Note: the PDK is modified. The flow below ran on ASAP7 with modified .lib files, in which the cells' delays, pin capacitances and power were randomly rescaled. The results are therefore not those of the original ASAP7. The other PDK files (.lef, .gds, wire RC) are unchanged.

===== config.mk =====
export PLATFORM = asap7
export DESIGN_NAME = pulse_rings_flat
export DESIGN_NICKNAME = d
export VERILOG_FILES = /design/src/rtl/pulse_rings_pkg.sv /design/src/rtl/pulse_rings_if.sv /design/src/rtl/pulse_rings_ring_shade.sv /design/src/rtl/pulse_rings.sv /design/src/flat_wrapper.sv
export SDC_FILE = /design/constraint.sdc
export NUM_CORES = 2
export LEC_CHECK = 0
export BUFFER_PORTS_ARGS = -buffer_cell BUFx2_ASAP7_75t_R
export CORE_UTILIZATION = 50
export CORNER = TC
export CTS_CLUSTER_SIZE = 30
export DETAILED_ROUTE_END_ITERATION = 10
export GPL_ROUTABILITY_DRIVEN = 0
export PLACE_DENSITY_LB_ADDON = 0.12
export SYNTH_ARGS = -nofsm -noshare
export SYNTH_HDL_FRONTEND = slang
export SYNTH_HIERARCHICAL = 1
export SYNTH_MINIMUM_KEEP_SIZE = 0
export SYNTH_SLANG_ARGS = --single-unit
export TC_NLDM_LIB_FILES = /design/modified/asap7sc7p5t_AO_RVT_TT_nldm_211120.lib /design/modified/asap7sc7p5t_INVBUF_RVT_TT_nldm_220122.lib /design/modified/asap7sc7p5t_OA_RVT_TT_nldm_211120.lib /design/modified/asap7sc7p5t_SIMPLE_RVT_TT_nldm_211120.lib /design/modified/asap7sc7p5t_SEQ_RVT_TT_nldm_220123.lib

===== constraint.sdc =====
# times in ps, capacitances in fF
create_clock -name clk -period 1030 [get_ports clk]
set_input_delay 103 -clock clk [delete_from_list [all_inputs] [get_ports clk]]
set_output_delay 103 -clock clk [all_outputs]
set_load 5 [all_outputs]

===== src/rtl/pulse_rings_pkg.sv =====
// Shared widths, ring status record and colour fade helper for the pulse_rings layer.
package pulse_rings_pkg;

   localparam int unsigned H_W   = 11;
   localparam int unsigned V_W   = 10;
   localparam int unsigned PIX_W = 24;
   localparam int unsigned T_W   = 10;
   localparam int unsigned PH_W  = 8;
   localparam int unsigned R_W   = 11;
   localparam int unsigned SQ_W  = 22;
   // One spare bit so far off-screen coordinates cannot wrap back onto a ring.
   localparam int unsigned D2_W  = 23;

   typedef struct packed {
      logic            hit;
      logic [PH_W-1:0] phase;
   } ring_hit_t;

   function automatic logic [PIX_W-1:0] scale_color(input logic [PIX_W-1:0] color,
                                                    input logic [PH_W-1:0]  phase);
      logic [PH_W-1:0]  level;
      logic [15:0]      prod;
      logic [PIX_W-1:0] res;
      level = 8'd255 - phase;
      res   = '0;
      for (int c = 0; c < 3; c++) begin
         prod            = {8'd0, color[c*8 +: 8]} * {8'd0, level};
         res[c*8 +: 8]   = prod[15:8];
      end
      return res;
   endfunction

endpackage


===== src/rtl/pulse_rings_if.sv =====
// Video-side bundle of pulse_rings: frame sync, tempo, raster position in; pixel, phase out.
interface pulse_rings_if;
   import pulse_rings_pkg::*;

   logic             vsync;
   logic [T_W-1:0]   tempo;
   logic [H_W-1:0]   hcount;
   logic [V_W-1:0]   vcount;
   logic [PIX_W-1:0] pixel;
   logic [PH_W-1:0]  count;

   modport master (
      output vsync, tempo, hcount, vcount,
      input  pixel, count
   );

   modport slave (
      input  vsync, tempo, hcount, vcount,
      output pixel, count
   );

endinterface


===== src/rtl/pulse_rings_ring_shade.sv =====
// One ring: phase -> registered inner/outer squared radii, then a registered hit flag
// carrying the ring phase for the fade and winner stages.
module pulse_rings_ring_shade
   import pulse_rings_pkg::*;
#(
   parameter int unsigned RAD_MIN = 20,
   parameter int unsigned THICK   = 15
) (
   input  logic            clk,
   input  logic            reset,
   input  logic [PH_W-1:0] i_phase,
   input  logic [D2_W-1:0] i_d2,
   output ring_hit_t       o_ring
);

   logic [R_W-1:0]  w_r_out;
   logic [R_W-1:0]  w_r_in;
   logic [SQ_W-1:0] w_r_out_ext;
   logic [SQ_W-1:0] w_r_in_ext;
   logic [D2_W-1:0] w_sq_out_ext;
   logic [D2_W-1:0] w_sq_in_ext;

   logic [R_W-1:0]  r_r_out;
   logic [R_W-1:0]  r_r_in;
   logic [PH_W-1:0] r_ph1;
   logic [SQ_W-1:0] r_sq_out;
   logic [SQ_W-1:0] r_sq_in;
   logic [PH_W-1:0] r_ph2;
   ring_hit_t       r_ring;

   assign w_r_out      = R_W'(RAD_MIN) + R_W'(i_phase);
   assign w_r_in       = (w_r_out >= R_W'(THICK)) ? w_r_out - R_W'(THICK) : '0;
   assign w_r_out_ext  = SQ_W'(r_r_out);
   assign w_r_in_ext   = SQ_W'(r_r_in);
   assign w_sq_out_ext = D2_W'(r_sq_out);
   assign w_sq_in_ext  = D2_W'(r_sq_in);

   // Phase travels alongside the radii so hit and fade always describe the same ring state.
   always_ff @(posedge clk) begin
      if (reset) begin
         r_r_out  <= '0;
         r_r_in   <= '0;
         r_ph1    <= '0;
         r_sq_out <= '0;
         r_sq_in  <= '0;
         r_ph2    <= '0;
         r_ring   <= '0;
      end else begin
         r_r_out      <= w_r_out;
         r_r_in       <= w_r_in;
         r_ph1        <= i_phase;
         r_sq_out     <= w_r_out_ext * w_r_out_ext;
         r_sq_in      <= w_r_in_ext * w_r_in_ext;
         r_ph2        <= r_ph1;
         r_ring.hit   <= (w_sq_in_ext <= i_d2) && (i_d2 <= w_sq_out_ext);
         r_ring.phase <= r_ph2;
      end
   end

   assign o_ring = r_ring;

endmodule


===== src/rtl/pulse_rings.sv =====
// Tempo-driven concentric ring generator: frame tick, phase accumulator, distance
// pipeline and lowest-phase winner select feeding a registered pixel.
module pulse_rings
   import pulse_rings_pkg::*;
#(
   parameter int unsigned      NUM_RINGS   = 4,
   parameter logic [PIX_W-1:0] COLOR       = 24'hFFFFFF,
   parameter int unsigned      X           = 400,
   parameter int unsigned      Y           = 300,
   parameter int unsigned      RAD_MIN     = 20,
   parameter int unsigned      THICK       = 15,
   parameter int unsigned      START       = 0,
   parameter int unsigned      TEMPO_SHIFT = 4,
   parameter int unsigned      FADE        = 1
) (
   input logic           clk,
   input logic           reset,
   pulse_rings_if.slave  bus
);

   localparam int unsigned SPACING = 256 / NUM_RINGS;
   localparam int unsigned DLY_W   = (START > 0) ? $clog2(START + 1) : 1;

   logic                r_vsync;
   logic [DLY_W-1:0]    r_delay;
   logic [PH_W-1:0]     r_base;
   logic [H_W-1:0]      r_dx;
   logic [V_W-1:0]      r_dy;
   logic [D2_W-1:0]     r_d2;
   logic [PIX_W-1:0]    r_pixel;

   logic                w_tick;
   logic [PH_W-1:0]     w_step;
   logic [H_W-1:0]      w_dx;
   logic [V_W-1:0]      w_dy;
   logic [D2_W-1:0]     w_dx_ext;
   logic [D2_W-1:0]     w_dy_ext;
   logic [PH_W-1:0]     w_phase [NUM_RINGS];
   ring_hit_t           w_rings [NUM_RINGS];
   logic                w_win_hit;
   logic [PH_W-1:0]     w_win_phase;
   logic [PIX_W-1:0]    w_color;

   assign w_tick = bus.vsync & ~r_vsync;
   assign w_step = PH_W'(bus.tempo >> TEMPO_SHIFT);

   // Detector resets to "already high" so a vsync held through reset release cannot tick.
   always_ff @(posedge clk) begin
      if (reset) begin
         r_vsync <= 1'b1;
         r_delay <= '0;
         r_base  <= '0;
      end else begin
         r_vsync <= bus.vsync;
         if (w_tick) begin
            if (32'(r_delay) < START) begin
               r_delay <= r_delay + DLY_W'(1);
            end else begin
               r_base <= r_base + w_step;
            end
         end
      end
   end

   assign w_dx     = (bus.hcount >= H_W'(X)) ? bus.hcount - H_W'(X) : H_W'(X) - bus.hcount;
   assign w_dy     = (bus.vcount >= V_W'(Y)) ? bus.vcount - V_W'(Y) : V_W'(Y) - bus.vcount;
   assign w_dx_ext = D2_W'(r_dx);
   assign w_dy_ext = D2_W'(r_dy);

   always_ff @(posedge clk) begin
      if (reset) begin
         r_dx <= '0;
         r_dy <= '0;
         r_d2 <= '0;
      end else begin
         r_dx <= w_dx;
         r_dy <= w_dy;
         r_d2 <= w_dx_ext * w_dx_ext + w_dy_ext * w_dy_ext;
      end
   end

   for (genvar g = 0; g < NUM_RINGS; g++) begin : g_ring
      assign w_phase[g] = r_base + PH_W'(g * SPACING);

      pulse_rings_ring_shade #(
         .RAD_MIN (RAD_MIN),
         .THICK   (THICK)
      ) u_shade (
         .clk     (clk),
         .reset   (reset),
         .i_phase (w_phase[g]),
         .i_d2    (r_d2),
         .o_ring  (w_rings[g])
      );
   end

   // Strict less-than while scanning upward leaves ties with the lowest index.
   always_comb begin
      w_win_hit   = 1'b0;
      w_win_phase = '0;
      for (int unsigned i = 0; i < NUM_RINGS; i++) begin
         if (w_rings[i].hit && (!w_win_hit || (w_rings[i].phase < w_win_phase))) begin
            w_win_hit   = 1'b1;
            w_win_phase = w_rings[i].phase;
         end
      end
   end

   assign w_color = (FADE != 0) ? scale_color(COLOR, w_win_phase) : COLOR;

   always_ff @(posedge clk) begin
      if (reset) begin
         r_pixel <= '0;
      end else begin
         r_pixel <= w_win_hit ? w_color : '0;
      end
   end

   assign bus.pixel = r_pixel;
   assign bus.count = r_base;

endmodule


===== src/flat_wrapper.sv =====
// flat-port wrapper written by rule: the top's interface ports become plain ports
module pulse_rings_flat import pulse_rings_pkg::*;
#(
   parameter int unsigned      NUM_RINGS   = 4,
   parameter logic [PIX_W-1:0] COLOR       = 24'hFFFFFF,
   parameter int unsigned      X           = 400,
   parameter int unsigned      Y           = 300,
   parameter int unsigned      RAD_MIN     = 20,
   parameter int unsigned      THICK       = 15,
   parameter int unsigned      START       = 0,
   parameter int unsigned      TEMPO_SHIFT = 4,
   parameter int unsigned      FADE        = 1
)
  (clk, reset, bus_vsync, bus_tempo, bus_hcount, bus_vcount, bus_pixel, bus_count);
  pulse_rings_if bus_i ();
  input logic clk;
  input logic reset;
  input wire logic [$bits(bus_i.vsync)-1:0] bus_vsync;
  input wire logic [$bits(bus_i.tempo)-1:0] bus_tempo;
  input wire logic [$bits(bus_i.hcount)-1:0] bus_hcount;
  input wire logic [$bits(bus_i.vcount)-1:0] bus_vcount;
  output wire logic [$bits(bus_i.pixel)-1:0] bus_pixel;
  output wire logic [$bits(bus_i.count)-1:0] bus_count;
  assign bus_i.vsync = bus_vsync;
  assign bus_i.tempo = bus_tempo;
  assign bus_i.hcount = bus_hcount;
  assign bus_i.vcount = bus_vcount;
  assign bus_pixel = bus_i.pixel;
  assign bus_count = bus_i.count;
  pulse_rings #(.NUM_RINGS(NUM_RINGS), .COLOR(COLOR), .X(X), .Y(Y), .RAD_MIN(RAD_MIN), .THICK(THICK), .START(START), .TEMPO_SHIFT(TEMPO_SHIFT), .FADE(FADE)) u_core (.clk(clk), .reset(reset), .bus(bus_i));
endmodule

===== asap7_excerpts/config.mk =====
# Some lines of asap7/config.mk
# The design's config.mk overrides what is set with ?=.
export DONT_USE_CELLS          = *x1p*_ASAP7* *xp*_ASAP7*
export DONT_USE_CELLS          += SDF* ICG*
export MIN_ROUTING_LAYER       ?= M2
export MIN_CLK_ROUTING_LAYER   ?= M4
export MAX_ROUTING_LAYER       ?= M7

===== asap7_excerpts/tech.lef =====
# Some lines of asap7/lef/asap7_tech_1x_201209.lef
LAYER M2
  TYPE ROUTING ;
  DIRECTION HORIZONTAL ;
  WIDTH 0.018 ;
  PITCH 0.045 0.036 ;
END M2
LAYER M3
  TYPE ROUTING ;
  DIRECTION VERTICAL ;
  PITCH 0.036 ;
  WIDTH 0.018 ;
END M3
LAYER M4
  TYPE ROUTING ;
  DIRECTION HORIZONTAL ;
  PITCH 0.048 ;
  WIDTH 0.024 ;
END M4
LAYER M5
  TYPE ROUTING ;
  DIRECTION VERTICAL ;
  PITCH 0.048 ;
  WIDTH 0.024 ;
END M5
LAYER M6
  TYPE ROUTING ;
  DIRECTION HORIZONTAL ;
  PITCH 0.064 ;
  WIDTH 0.032 ;
END M6
LAYER M7
  TYPE ROUTING ;
  DIRECTION VERTICAL ;
  PITCH 0.064 ;
  WIDTH 0.032 ;
  TYPE ROUTING ;
  DIRECTION VERTICAL ;
END M7
# Some lines of asap7/lef/asap7sc7p5t_28_R_1x_220121a.lef
SITE asap7sc7p5t
  CLASS CORE ;
  SIZE 0.054 BY 0.270 ;
END asap7sc7p5t

===== asap7_excerpts/setRC.tcl =====
# Some lines of asap7/setRC.tcl
# Resistance in kohm and capacitance in fF, per um of wire. Final timing uses extracted values instead.
set_layer_rc -layer M2 -resistance 4.62311E-02 -capacitance 1.84542E-01
set_layer_rc -layer M3 -resistance 3.63251E-02 -capacitance 1.53955E-01
set_layer_rc -layer M4 -resistance 2.03083E-02 -capacitance 1.89434E-01
set_layer_rc -layer M5 -resistance 1.93005E-02 -capacitance 1.71593E-01
set_layer_rc -layer M6 -resistance 1.18619E-02 -capacitance 1.76146E-01
set_layer_rc -layer M7 -resistance 1.25311E-02 -capacitance 1.47030E-01
set_wire_rc -signal -resistance 3.23151E-02 -capacitance 1.73323E-01
set_wire_rc -clock -resistance 5.13971E-02 -capacitance 1.44549E-01

===== asap7_excerpts/modified/cells.lib =====
/* modified .lib: these are not the original PDK's values */
/* Excerpt of the modified library that the flow read. It holds, for a selection of cell families,
   the type with the most total area after synthesis. Some cells of the worst setup path after
   synthesis are included. Delay tables are given for some arcs of that path, cut to the rows and
   columns near its slews and loads. Of an arc's conditions, only those that set its delay on the
   path are kept. Further tables are examples, with their first few index points only. Units and
   nominal conditions, the same in each file, are given once. Everything else is left out. */
/* /design/modified/asap7sc7p5t_AO_RVT_TT_nldm_211120.lib (modified) */
library (asap7sc7p5t_AO_RVT_TT_nldm_211120) {
  delay_model : table_lookup;
  capacitive_load_unit (1,ff);
  leakage_power_unit : "1pW";
  time_unit : "1ps";
  voltage_unit : "1V";
  nom_voltage : 0.7;
  lu_table_template (delay_template_7x7_x1) {
    variable_1 : input_net_transition;
    variable_2 : total_output_net_capacitance;
  }
  cell (AO21x1_ASAP7_75t_R) {
    area : 0.08748;
    leakage_power () {
      value : 236.599;
    }
    pin (Y) {
      direction : output;
      function : "(A1 * A2) + (B)";
    }
    pin (A1) {
      direction : input;
      capacitance : 0.461501;
      rise_capacitance : 0.461501;
      fall_capacitance : 0.454408;
    }
    pin (A2) {
      direction : input;
      capacitance : 0.473117;
      rise_capacitance : 0.473117;
      fall_capacitance : 0.472776;
    }
    pin (B) {
      direction : input;
      capacitance : 0.473712;
      rise_capacitance : 0.468543;
      fall_capacitance : 0.473712;
    }
  }
  cell (AO221x1_ASAP7_75t_R) {
    area : 0.1458;
    pin (Y) {
      direction : output;
      function : "(A1 * A2) + (B1 * B2) + (C)";
      timing () {
        related_pin : "A2";
        timing_sense : positive_unate;
        timing_type : combinational;
        when : "(A1 * B1 * !B2 * !C)";
        cell_fall (delay_template_7x7_x1) {
          index_1 ("5, 10, 20");
          index_2 ("0.72, 1.44, 2.88");
          values ( \
            "29.7313, 33.3357, 39.3479", \
            "31.0397, 34.6695, 40.6689", \
            "33.2896, 36.9242, 42.9352" \
          );
        }
      }
    }
    pin (A1) {
      direction : input;
      capacitance : 0.391685;
      rise_capacitance : 0.385884;
      fall_capacitance : 0.391685;
    }
    pin (A2) {
      direction : input;
      capacitance : 0.363213;
      rise_capacitance : 0.361375;
      fall_capacitance : 0.363213;
    }
    pin (B1) {
      direction : input;
      capacitance : 0.429804;
      rise_capacitance : 0.429645;
      fall_capacitance : 0.429804;
    }
    pin (B2) {
      direction : input;
      capacitance : 0.402512;
      rise_capacitance : 0.402512;
      fall_capacitance : 0.397906;
    }
    pin (C) {
      direction : input;
      capacitance : 0.399776;
      rise_capacitance : 0.394459;
      fall_capacitance : 0.399776;
    }
  }
}
/* /design/modified/asap7sc7p5t_INVBUF_RVT_TT_nldm_220122.lib (modified) */
library (asap7sc7p5t_INVBUF_RVT_TT_nldm_211120) {
  lu_table_template (delay_template_7x7_x1) {
    variable_1 : input_net_transition;
    variable_2 : total_output_net_capacitance;
  }
  cell (BUFx2_ASAP7_75t_R) {
    area : 0.0729;
    leakage_power () {
      value : 270.123;
    }
    pin (Y) {
      direction : output;
      function : "A";
      timing () {
        related_pin : "A";
        timing_sense : positive_unate;
        timing_type : combinational;
        cell_rise (delay_template_7x7_x1) {
          index_1 ("5, 10");
          index_2 ("1.44, 2.88");
          values ( \
            "10.7976, 12.9117", \
            "11.9311, 14.0007" \
          );
        }
      }
    }
    pin (A) {
      direction : input;
      capacitance : 0.625106;
      rise_capacitance : 0.625106;
      fall_capacitance : 0.625049;
    }
  }
  cell (INVx1_ASAP7_75t_R) {
    area : 0.04374;
    leakage_power () {
      value : 130.967;
    }
    pin (Y) {
      direction : output;
      function : "!A";
    }
    pin (A) {
      direction : input;
      capacitance : 0.68812;
      rise_capacitance : 0.68812;
      fall_capacitance : 0.687808;
    }
  }
  cell (INVx2_ASAP7_75t_R) {
    area : 0.05832;
    pin (Y) {
      direction : output;
      function : "!A";
      timing () {
        related_pin : "A";
        timing_sense : negative_unate;
        timing_type : combinational;
        cell_fall (delay_template_7x7_x1) {
          index_1 ("20, 40");
          index_2 ("1.44, 2.88, 5.76, 11.52");
          values ( \
            "8.25178, 11.1606, 15.5718, 23.589", \
            "10.8358, 14.8562, 20.8391, 29.8963" \
          );
        }
      }
    }
    pin (A) {
      direction : input;
      capacitance : 1.32402;
      rise_capacitance : 1.32402;
      fall_capacitance : 1.32269;
    }
  }
}
/* /design/modified/asap7sc7p5t_OA_RVT_TT_nldm_211120.lib (modified) */
library (asap7sc7p5t_OA_RVT_TT_nldm_211120) {
  lu_table_template (delay_template_7x7_x1) {
    variable_1 : input_net_transition;
    variable_2 : total_output_net_capacitance;
  }
  cell (OA211x2_ASAP7_75t_R) {
    area : 0.11664;
    leakage_power () {
      value : 302.632;
    }
    pin (Y) {
      direction : output;
      function : "(A1 * B * C) + (A2 * B * C)";
    }
    pin (A1) {
      direction : input;
      capacitance : 0.453926;
      rise_capacitance : 0.449304;
      fall_capacitance : 0.453926;
    }
    pin (A2) {
      direction : input;
      capacitance : 0.480724;
      rise_capacitance : 0.480485;
      fall_capacitance : 0.480724;
    }
    pin (B) {
      direction : input;
      capacitance : 0.366245;
      rise_capacitance : 0.366245;
      fall_capacitance : 0.360421;
    }
    pin (C) {
      direction : input;
      capacitance : 0.376142;
      rise_capacitance : 0.376142;
      fall_capacitance : 0.368146;
    }
  }
  cell (OAI21x1_ASAP7_75t_R) {
    area : 0.11664;
    pin (Y) {
      direction : output;
      function : "(!A1 * !A2) + (!B)";
      timing () {
        related_pin : "A2";
        timing_sense : negative_unate;
        timing_type : combinational;
        cell_rise (delay_template_7x7_x1) {
          index_1 ("5, 10, 20");
          index_2 ("2.88, 5.76");
          values ( \
            "18.2327, 29.0531", \
            "19.5777, 30.4265", \
            "22.1704, 33.0287" \
          );
        }
      }
    }
    pin (A1) {
      direction : input;
      capacitance : 1.03453;
      rise_capacitance : 1.03453;
      fall_capacitance : 1.02026;
    }
    pin (A2) {
      direction : input;
      capacitance : 0.885822;
      rise_capacitance : 0.885822;
      fall_capacitance : 0.885752;
    }
    pin (B) {
      direction : input;
      capacitance : 1.16314;
      rise_capacitance : 1.16115;
      fall_capacitance : 1.16314;
    }
  }
}
/* /design/modified/asap7sc7p5t_SIMPLE_RVT_TT_nldm_211120.lib (modified) */
library (asap7sc7p5t_SIMPLE_RVT_TT_nldm_211120) {
  lu_table_template (delay_template_7x7_x1) {
    variable_1 : input_net_transition;
    variable_2 : total_output_net_capacitance;
  }
  power_lut_template (power_template_7x7_x1) {
    variable_1 : input_transition_time;
    variable_2 : total_output_net_capacitance;
  }
  cell (AND2x2_ASAP7_75t_R) {
    area : 0.08748;
    leakage_power () {
      value : 209.7;
    }
    pin (Y) {
      direction : output;
      function : "(A * B)";
    }
    pin (A) {
      direction : input;
      capacitance : 0.594491;
      rise_capacitance : 0.594491;
      fall_capacitance : 0.578227;
    }
    pin (B) {
      direction : input;
      capacitance : 0.647376;
      rise_capacitance : 0.647011;
      fall_capacitance : 0.647376;
    }
  }
  cell (AND4x1_ASAP7_75t_R) {
    area : 0.10206;
    pin (Y) {
      direction : output;
      function : "(A * B * C * D)";
      timing () {
        related_pin : "B";
        timing_sense : positive_unate;
        timing_type : combinational;
        cell_rise (delay_template_7x7_x1) {
          index_1 ("5, 10");
          index_2 ("0.72, 1.44, 2.88");
          values ( \
            "22.119, 25.4198, 30.9313", \
            "22.9609, 26.2433, 31.7589" \
          );
        }
      }
    }
    pin (A) {
      direction : input;
      capacitance : 0.731383;
      rise_capacitance : 0.729959;
      fall_capacitance : 0.731383;
    }
    pin (B) {
      direction : input;
      capacitance : 0.679601;
      rise_capacitance : 0.679601;
      fall_capacitance : 0.665638;
    }
    pin (C) {
      direction : input;
      capacitance : 0.675644;
      rise_capacitance : 0.675644;
      fall_capacitance : 0.659391;
    }
    pin (D) {
      direction : input;
      capacitance : 0.698368;
      rise_capacitance : 0.698368;
      fall_capacitance : 0.682406;
    }
  }
  cell (FAx1_ASAP7_75t_R) {
    area : 0.20412;
    leakage_power () {
      value : 260.992;
    }
    pin (CON) {
      direction : output;
      function : "(!A * !B) + (!A * !CI) + (!B * !CI)";
      internal_power () {
        related_pin : "CI";
        when : "(!A * B)";
        rise_power (power_template_7x7_x1) {
          index_1 ("5, 10, 20");
          index_2 ("0.72, 1.44, 2.88");
          values ( \
            "0.267537, 0.268576, 0.26956", \
            "0.265645, 0.266559, 0.267769", \
            "0.25987, 0.262644, 0.264359" \
          );
        }
      }
    }
    pin (SN) {
      direction : output;
      function : "(A * B * !CI) + (A * !B * CI) + (!A * B * CI) + (!A * !B * !CI)";
      timing () {
        related_pin : "B";
        timing_sense : positive_unate;
        timing_type : combinational;
        when : "(!A * CI)";
        cell_rise (delay_template_7x7_x1) {
          index_1 ("10, 20");
          index_2 ("2.88, 5.76");
          values ( \
            "42.0341, 70.8413", \
            "43.4532, 72.3187" \
          );
        }
      }
    }
    pin (A) {
      direction : input;
      capacitance : 1.69907;
      rise_capacitance : 1.69566;
      fall_capacitance : 1.69907;
    }
    pin (B) {
      direction : input;
      capacitance : 1.85694;
      rise_capacitance : 1.85615;
      fall_capacitance : 1.85694;
    }
    pin (CI) {
      direction : input;
      capacitance : 1.38985;
      rise_capacitance : 1.38784;
      fall_capacitance : 1.38985;
    }
  }
  cell (NAND2x1_ASAP7_75t_R) {
    area : 0.08748;
    leakage_power () {
      value : 227.176;
    }
    pin (Y) {
      direction : output;
      function : "(!A) + (!B)";
    }
    pin (A) {
      direction : input;
      capacitance : 1.01989;
      rise_capacitance : 1.01989;
      fall_capacitance : 0.98259;
    }
    pin (B) {
      direction : input;
      capacitance : 1.02004;
      rise_capacitance : 1.01851;
      fall_capacitance : 1.02004;
    }
  }
  cell (NAND3x1_ASAP7_75t_R) {
    area : 0.16038;
    pin (Y) {
      direction : output;
      function : "(!A) + (!B) + (!C)";
      timing () {
        related_pin : "A";
        timing_sense : negative_unate;
        timing_type : combinational;
        cell_rise (delay_template_7x7_x1) {
          index_1 ("10, 20");
          index_2 ("0.72, 1.44, 2.88");
          values ( \
            "7.04215, 9.03272, 12.7337", \
            "9.12225, 11.1859, 14.8327" \
          );
        }
      }
    }
    pin (A) {
      direction : input;
      capacitance : 1.33239;
      rise_capacitance : 1.33126;
      fall_capacitance : 1.33239;
    }
    pin (B) {
      direction : input;
      capacitance : 1.29814;
      rise_capacitance : 1.29814;
      fall_capacitance : 1.24339;
    }
    pin (C) {
      direction : input;
      capacitance : 1.24424;
      rise_capacitance : 1.24424;
      fall_capacitance : 1.18431;
    }
  }
  cell (NOR2x1_ASAP7_75t_R) {
    area : 0.08748;
    leakage_power () {
      value : 173.973;
    }
    pin (Y) {
      direction : output;
      function : "(!A * !B)";
      timing () {
        related_pin : "A";
        timing_sense : negative_unate;
        timing_type : combinational;
        cell_rise (delay_template_7x7_x1) {
          index_1 ("5, 10");
          index_2 ("0.72, 1.44, 2.88");
          values ( \
            "5.60268, 7.29635, 10.6329", \
            "6.51035, 8.2174, 11.5713" \
          );
        }
      }
    }
    pin (A) {
      direction : input;
      capacitance : 1.16158;
      rise_capacitance : 1.11794;
      fall_capacitance : 1.16158;
    }
    pin (B) {
      direction : input;
      capacitance : 1.17993;
      rise_capacitance : 1.17993;
      fall_capacitance : 1.17706;
    }
  }
  cell (OR2x2_ASAP7_75t_R) {
    area : 0.08748;
    leakage_power () {
      value : 202.751;
    }
    pin (Y) {
      direction : output;
      function : "(A) + (B)";
      timing () {
        related_pin : "A";
        timing_sense : positive_unate;
        timing_type : combinational;
        cell_rise (delay_template_7x7_x1) {
          index_1 ("5, 10, 20");
          index_2 ("1.44, 2.88");
          values ( \
            "10.2796, 12.154", \
            "11.2597, 13.143", \
            "13.1306, 14.9895" \
          );
        }
      }
    }
    pin (A) {
      direction : input;
      capacitance : 0.450978;
      rise_capacitance : 0.440958;
      fall_capacitance : 0.450978;
    }
    pin (B) {
      direction : input;
      capacitance : 0.46348;
      rise_capacitance : 0.46348;
      fall_capacitance : 0.462408;
    }
  }
  cell (TIEHIx1_ASAP7_75t_R) {
    area : 0.04374;
    leakage_power () {
      value : 1.37663;
    }
    pin (H) {
      direction : output;
      function : "1";
    }
  }
  cell (XNOR2x2_ASAP7_75t_R) {
    area : 0.16038;
    leakage_power () {
      value : 475.439;
    }
    pin (Y) {
      direction : output;
      function : "(A * B) + (!A * !B)";
      timing () {
        related_pin : "A";
        timing_sense : negative_unate;
        timing_type : combinational;
        when : "!B";
        cell_fall (delay_template_7x7_x1) {
          index_1 ("10, 20, 40");
          index_2 ("2.88, 5.76");
          values ( \
            "29.2981, 33.7397", \
            "31.6162, 36.0621", \
            "35.1156, 39.5672" \
          );
        }
      }
      internal_power () {
        related_pin : "B";
        when : "!A";
        rise_power (power_template_7x7_x1) {
          index_1 ("5, 10");
          index_2 ("1.44, 2.88");
          values ( \
            "0.430928, 0.437826", \
            "0.427444, 0.434056" \
          );
        }
      }
    }
    pin (A) {
      direction : input;
      capacitance : 1.01156;
      rise_capacitance : 1.00713;
      fall_capacitance : 1.01156;
    }
    pin (B) {
      direction : input;
      capacitance : 0.977962;
      rise_capacitance : 0.977962;
      fall_capacitance : 0.869201;
    }
  }
}
/* /design/modified/asap7sc7p5t_SEQ_RVT_TT_nldm_220123.lib (modified) */
library (asap7sc7p5t_SEQ_RVT_TT_nldm_220123) {
  lu_table_template (delay_template_7x7) {
    variable_1 : input_net_transition;
    variable_2 : total_output_net_capacitance;
  }
  power_lut_template (passive_power_template_7x1) {
    variable_1 : input_transition_time;
  }
  cell (DFFHQNx1_ASAP7_75t_R) {
    area : 0.2916;
    leakage_power () {
      value : 500.827;
    }
    pin (QN) {
      direction : output;
      function : "IQN";
      timing () {
        related_pin : "CLK";
        timing_sense : non_unate;
        timing_type : rising_edge;
        cell_fall (delay_template_7x7) {
          index_1 ("5, 10, 20");
          index_2 ("0.72, 1.44");
          values ( \
            "42.6727, 47.5914", \
            "44.3072, 49.2245", \
            "47.3823, 52.301" \
          );
        }
      }
    }
    pin (CLK) {
      direction : input;
      capacitance : 0.588673;
      rise_capacitance : 0.588339;
      fall_capacitance : 0.588673;
      internal_power () {
        when : "(!D * !QN)";
        fall_power (passive_power_template_7x1) {
          index_1 ("5, 10, 20");
          values ( \
            "0.757465, 0.752935, 0.745148" \
          );
        }
      }
    }
    pin (D) {
      direction : input;
      capacitance : 0.692939;
      rise_capacitance : 0.692939;
      fall_capacitance : 0.689075;
    }
    ff (IQN,IQNN) {
      clocked_on : "CLK";
      next_state : "!D";
    }
  }
}

# results with the modified .lib
## The excerpt's cells in the synthesized netlist

Instances and area:

| cell | count | area (um2) |
|---|---|---|
| DFFHQNx1 | 369 | 107.600 |
| FAx1 | 356 | 72.667 |
| XNOR2x2 | 394 | 63.190 |
| NOR2x1 | 456 | 39.891 |
| INVx1 | 744 | 32.543 |
| AND2x2 | 337 | 29.481 |
| AO21x1 | 247 | 21.608 |
| BUFx2 | 281 | 20.485 |
| OR2x2 | 200 | 17.496 |
| NAND2x1 | 183 | 16.009 |
| OA211x2 | 129 | 15.047 |
| OAI21x1 | 70 | 8.165 |
| AO221x1 | 48 | 6.998 |
| AND4x1 | 25 | 2.552 |
| NAND3x1 | 6 | 0.962 |
| INVx2 | 8 | 0.467 |
| TIEHIx1 | 4 | 0.175 |
| other types (33) | 1251 | 156.735 |
| total | 5108 | 612.068 |

## Worst setup path after synthesis, arc by arc

Ideal clock, no wire load.

| start of the path | value |
|---|---|
| kind | flip-flop to flip-flop |
| clock arrival at the launching flip-flop | 0.0 ps |

Arc by arc:

| cell | pins | edge in and out | slew at the input (ps) | fanout | load (fF) | cell delay (ps) | output arrival (ps) |
|---|---|---|---|---|---|---|---|
| DFFHQNx1 | CLK to QN | rise to fall | 0.0 | 1 | 0.69 | 40.8 | 40.8 |
| INVx1 | A to Y | fall to rise | 17.4 | 7 | 4.97 | 24.4 | 65.2 |
| INVx2 | A to Y | rise to fall | 39.8 | 5 | 3.01 | 15.1 | 80.3 |
| AO21x1 | A2 to Y | fall to fall | 16.6 | 1 | 0.37 | 21.0 | 101.3 |
| OA211x2 | C to Y | fall to fall | 7.8 | 1 | 0.37 | 33.8 | 135.2 |
| OA211x2 | C to Y | fall to fall | 11.6 | 3 | 1.91 | 39.3 | 174.5 |
| OAI21x1 | A2 to Y | fall to rise | 16.7 | 7 | 4.18 | 26.2 | 200.7 |
| AOI211x1 | A2 to Y | rise to fall | 42.2 | 4 | 4.09 | 47.0 | 247.6 |
| XOR2x2 | B to Y | fall to rise | 65.4 | 1 | 0.53 | 34.9 | 282.6 |
| OA21x2 | B to Y | rise to rise | 7.3 | 3 | 2.10 | 23.3 | 305.8 |
| AND5x1 | D to Y | rise to rise | 14.6 | 1 | 0.40 | 31.7 | 337.6 |
| AO221x1 | B2 to Y | rise to rise | 11.1 | 1 | 0.74 | 24.6 | 362.2 |
| (+11 left out) | - | - | - | - | - | - | - |
| XNOR2x2 | A to Y | fall to rise | 11.3 | 3 | 3.13 | 25.8 | 634.9 |
| FAx1 | B to SN | rise to rise | 14.7 | 7 | 5.15 | 65.4 | 700.3 |
| INVx1 | A to Y | rise to fall | 83.0 | 6 | 4.26 | 34.7 | 735.1 |
| NAND2x1 | A to Y | fall to rise | 39.8 | 2 | 1.40 | 15.5 | 750.6 |
| AO211x2 | C to Y | rise to rise | 16.2 | 1 | 0.39 | 22.6 | 773.2 |
| AO221x1 | C to Y | rise to rise | 8.9 | 1 | 0.83 | 19.9 | 793.1 |
| OA221x2 | C to Y | rise to rise | 14.9 | 1 | 0.68 | 21.1 | 814.2 |
| AND4x1 | B to Y | rise to rise | 9.6 | 2 | 2.01 | 28.4 | 842.6 |
| XNOR2x2 | A to Y | rise to fall | 20.3 | 6 | 4.06 | 33.5 | 876.1 |
| AO221x1 | A2 to Y | fall to fall | 15.5 | 1 | 0.36 | 30.5 | 906.6 |
| OA211x2 | B to Y | fall to fall | 10.0 | 1 | 1.33 | 35.4 | 942.0 |
| NAND3x1 | A to Y | fall to rise | 14.8 | 1 | 0.69 | 8.0 | 950.0 |

| end of the path | value |
|---|---|
| arrival time | 950.0 ps |
| data required time | 1010.9 ps |
| setup slack | 61.0 ps |

# results with the modified .lib
==> results.md <==
* Dpl hpwl at 8755 um
* Critical path type: register to register
* Total track usage at 10.08%
* Largest net degree at the start of global routing at 55
* Slew HR at 28.37%
* Port Buffers at 61
* DR iter-0 viols at 968
* Main synth FF type: DFFHQNx1
* Crit-path max cell delay at 53 ps
* Synthesized area per cell at 0.1198 um2
* Mapped Cells at 5108
* Most area-consuming cells after synthesis: DFFHQNx1 (18%), FAx1 (12%), XNOR2x2 (10%)
* Finish-stage setup viols at 0
* Power per Cell Area at 3832 mW/mm2
* Crit share post-route at 96.11%
* Max Clk Rate at 1.010 GHz
* First drt pass iteration count at 4
* Synth cell types at 50
* Area grow syn2layout at 1.236%
* Vias in the first global route at 36114
* CP max-delay cell: AO21x1
* P_leak at 1.048 uW
* FF-to-FF setup slack at 40 ps
* Sequential area share after synthesis at 17.58%
* CTS Buffer Depth at 3
* Proportion of layout cells with a drive suffix above 1 at 36.79%
* CTS sink cnt at 369
* Die Ht at 36.99 um
* Hold path start: u_core/g_ring[2].u_shade/r_ph2[1]
* Hold Path Class: register to register
* Diode count at 0
* FFs w/ async S/R, synth at 0%
* Worst skew pair latency at 65 ps
* Critical path arrival at 1039 ps
* Maxcap violations at 0
* Grt ovf at 0
* Synth warn at 37
* Worst VDD drop at 2.684 mV
* CTS clk-pin slew, worst paths at 15 ps
* Final Hold Viols at 0
* Core region area at 0.001217 mm2
* CTS Root Cell: BUFx8
* # DRC at 0
* Via Count at 39759
* Most frequent cell after synthesis: INVx1
* Final min period at 989.9 ps
* Num CTS Buffers at 22
* CTS hold repair buffers at 0
* First-pass GRT wire length at 18260 um
* Starting Density at 50.30%
* Final non-filler cell area at 619.6 um2
* Fill cell count at 6464
* Placed cell area at 608.4 um2
* Post-synth top cells: INVx1 (744), NOR2x1 (456), XNOR2x2 (394), DFFHQNx1 (369), FAx1 (356)
* Number of synthesized register bits at 369
* RSZ-0062 raised after global routing: no
* Reg-to-reg startpoint: u_core/g_ring[1].u_shade/o_ring[2]
* Worst-path fanout max at 23
* Die W at 36.99 um
* CTS tree: done
* Worst Skew at 9.743 ps
* Max-slew violation count at 0
* Post-route core utilization at 50.92%
* Post-synth top area cell: DFFHQNx1
* Rows at 129
* Routed Antenna Nets at 0
* Top-area cell type share of the netlist area at 17.58%
* Actual slew at the worst max-slew pin at 229.2 ps
* Setup crit start: u_core/g_ring[1].u_shade/o_ring[2]
* H-tree depth at 1
* WP data required at 1079 ps
* Die area at 0.001368 mm2
* Post-Route WL at 11480 um
* Post-synthesis cell area at 612.1 um2
* Status: finished, final reports clean
* TNS Setup at 0 ps
* IO Count at 66
* CP Capture Type: register
* Fin nets at 5365
* Crit path launch type: register
* Avg WL per Cell at 2.160 um
* Vias per std cell at 7.482
[state kept, by name, summed over array words and instances (netlist names)]
| register | count |
|---|---|
| u_core/r_dx | 11 |
| u_core/g_ring.u_shade/r_ph2 | 28 |
| u_core/g_ring.u_shade/r_sq_in | 80 |
| u_core/bus.count | 8 |
| u_core/bus.pixel | 8 |
| u_core/r_vsync | 1 |
| u_core/r_dy | 10 |
| u_core/g_ring.u_shade/r_sq_out | 68 |
| u_core/r_d2 | 23 |
| u_core/g_ring.u_shade/o_ring | 36 |
| u_core/g_ring.u_shade/r_r_out | 28 |
| u_core/g_ring.u_shade/r_r_in | 36 |
| u_core/g_ring.u_shade/r_ph1 | 32 |
[worst max-delay path, delay by kind of cell, from the launching register on]
kind | cells | cell delay, ps
flip-flops | 1 | 46
adder cells (fa/ha/maj) | 1 | 27
XOR/XNOR | 1 | 35
buffers and inverters | 5 | 107
AO/OA/AOI/OAI | 19 | 632
AND/OR/NAND/NOR | 6 | 123
[stage by stage]
stage	hold slack, ps	total power [uW]	cells	setup WS, ps
4_1_cts	37.13	2380	5308	9.475
3_3_place_gp	41.91	2032	5268	12.90
5_1_grt	38.25	2455	5314	6.851
6_report	36.38	2375	5314	40.08
3_5_place_dp	42.10	2038	5268	5.481
2_1_floorplan	41.71	1909	5136	60.97
[layout by cell type, fill, tap and decap left out, types with 8 or more instances in the layout]
cell and n:
OA21x2 138, OR2x2 200, AOI21x1 69, AND2x2 337, AO22x1 18, AO32x1 22, OA31x2 9, INVx2 8
OAI22x1 24, XNOR2x2 394, BUFx16f 20, AO221x1 48, INVx1 744, AND5x1 11, AO21x1 247, AND4x1 25
NAND2x1 183, DFFHQNx1 369, OA211x2 129, XOR2x2 196, AOI22x1 29, AOI221x1 10, FAx1 356, OR5x1 14
AOI211x1 49, AND3x1 143, TIELOx1 28, BUFx3 58, OA22x2 26, AO211x2 20, NOR2x1 456, OR4x1 42
TIEHIx1 8, MAJx2 190, OAI21x1 70, BUFx2 61, OR3x1 175
[layer usage]
metal  wire, um  vias to the layer above  global-route usage (%)
M5          117                        2                  0.9254
M3         5887                     1275                   21.52
M6            3                        0                       0
M2         4779                    22957                   25.14
M7            0                        -                       0
M1            -                    15448                       -
M4          689                       77                   1.086
[worst paths after layout]
kind	cells after the start	endpoint
max	32	u_core/bus.pixel[21]
min	1	u_core/g_ring[2].u_shade/o_ring[1]
max reg2reg	32	u_core/bus.pixel[21]
min reg2reg	1	u_core/g_ring[2].u_shade/o_ring[1]
[power breakdown]
group          switching [uW]  total (uW)  internal [uW]  leakage (uW)
Sequential               40.9         667            626         0.179
Combinational             682        1360            674         0.840
Clock                     195         351            156        0.0288
Total                     917        2370           1460          1.05
[final cells by class]
type,instances,area [um2],area share (%)
multi-input combinational,3674,447.7,72.25
sequential,369,107.6,17.37
inverter,752,33.01,5.327
timing repair buffer,120,9.739,1.572
tap,323,9.419,1.520
clock buffer,28,7.800,1.259
clock inverter,12,2.799,0.4518
tie,36,1.575,0.2541
[kinds of logic after synthesis]
| logic type | synth area share, % |
|---|---|
| flops | 17.58 |
| buf+inv | 9.221 |
| fa+ha+maj | 15.95 |
| xor+xnor | 15.55 |
| other cells | 0.05717 |
| simple gates | 23.34 |
| compound gates | 18.31 |
[repair_timing]
item,CTS,global route
resized for setup,0,1
setup buffers,0,6
endpoints found under the setup margin,0,6
(Power assumes the default switching activity.)
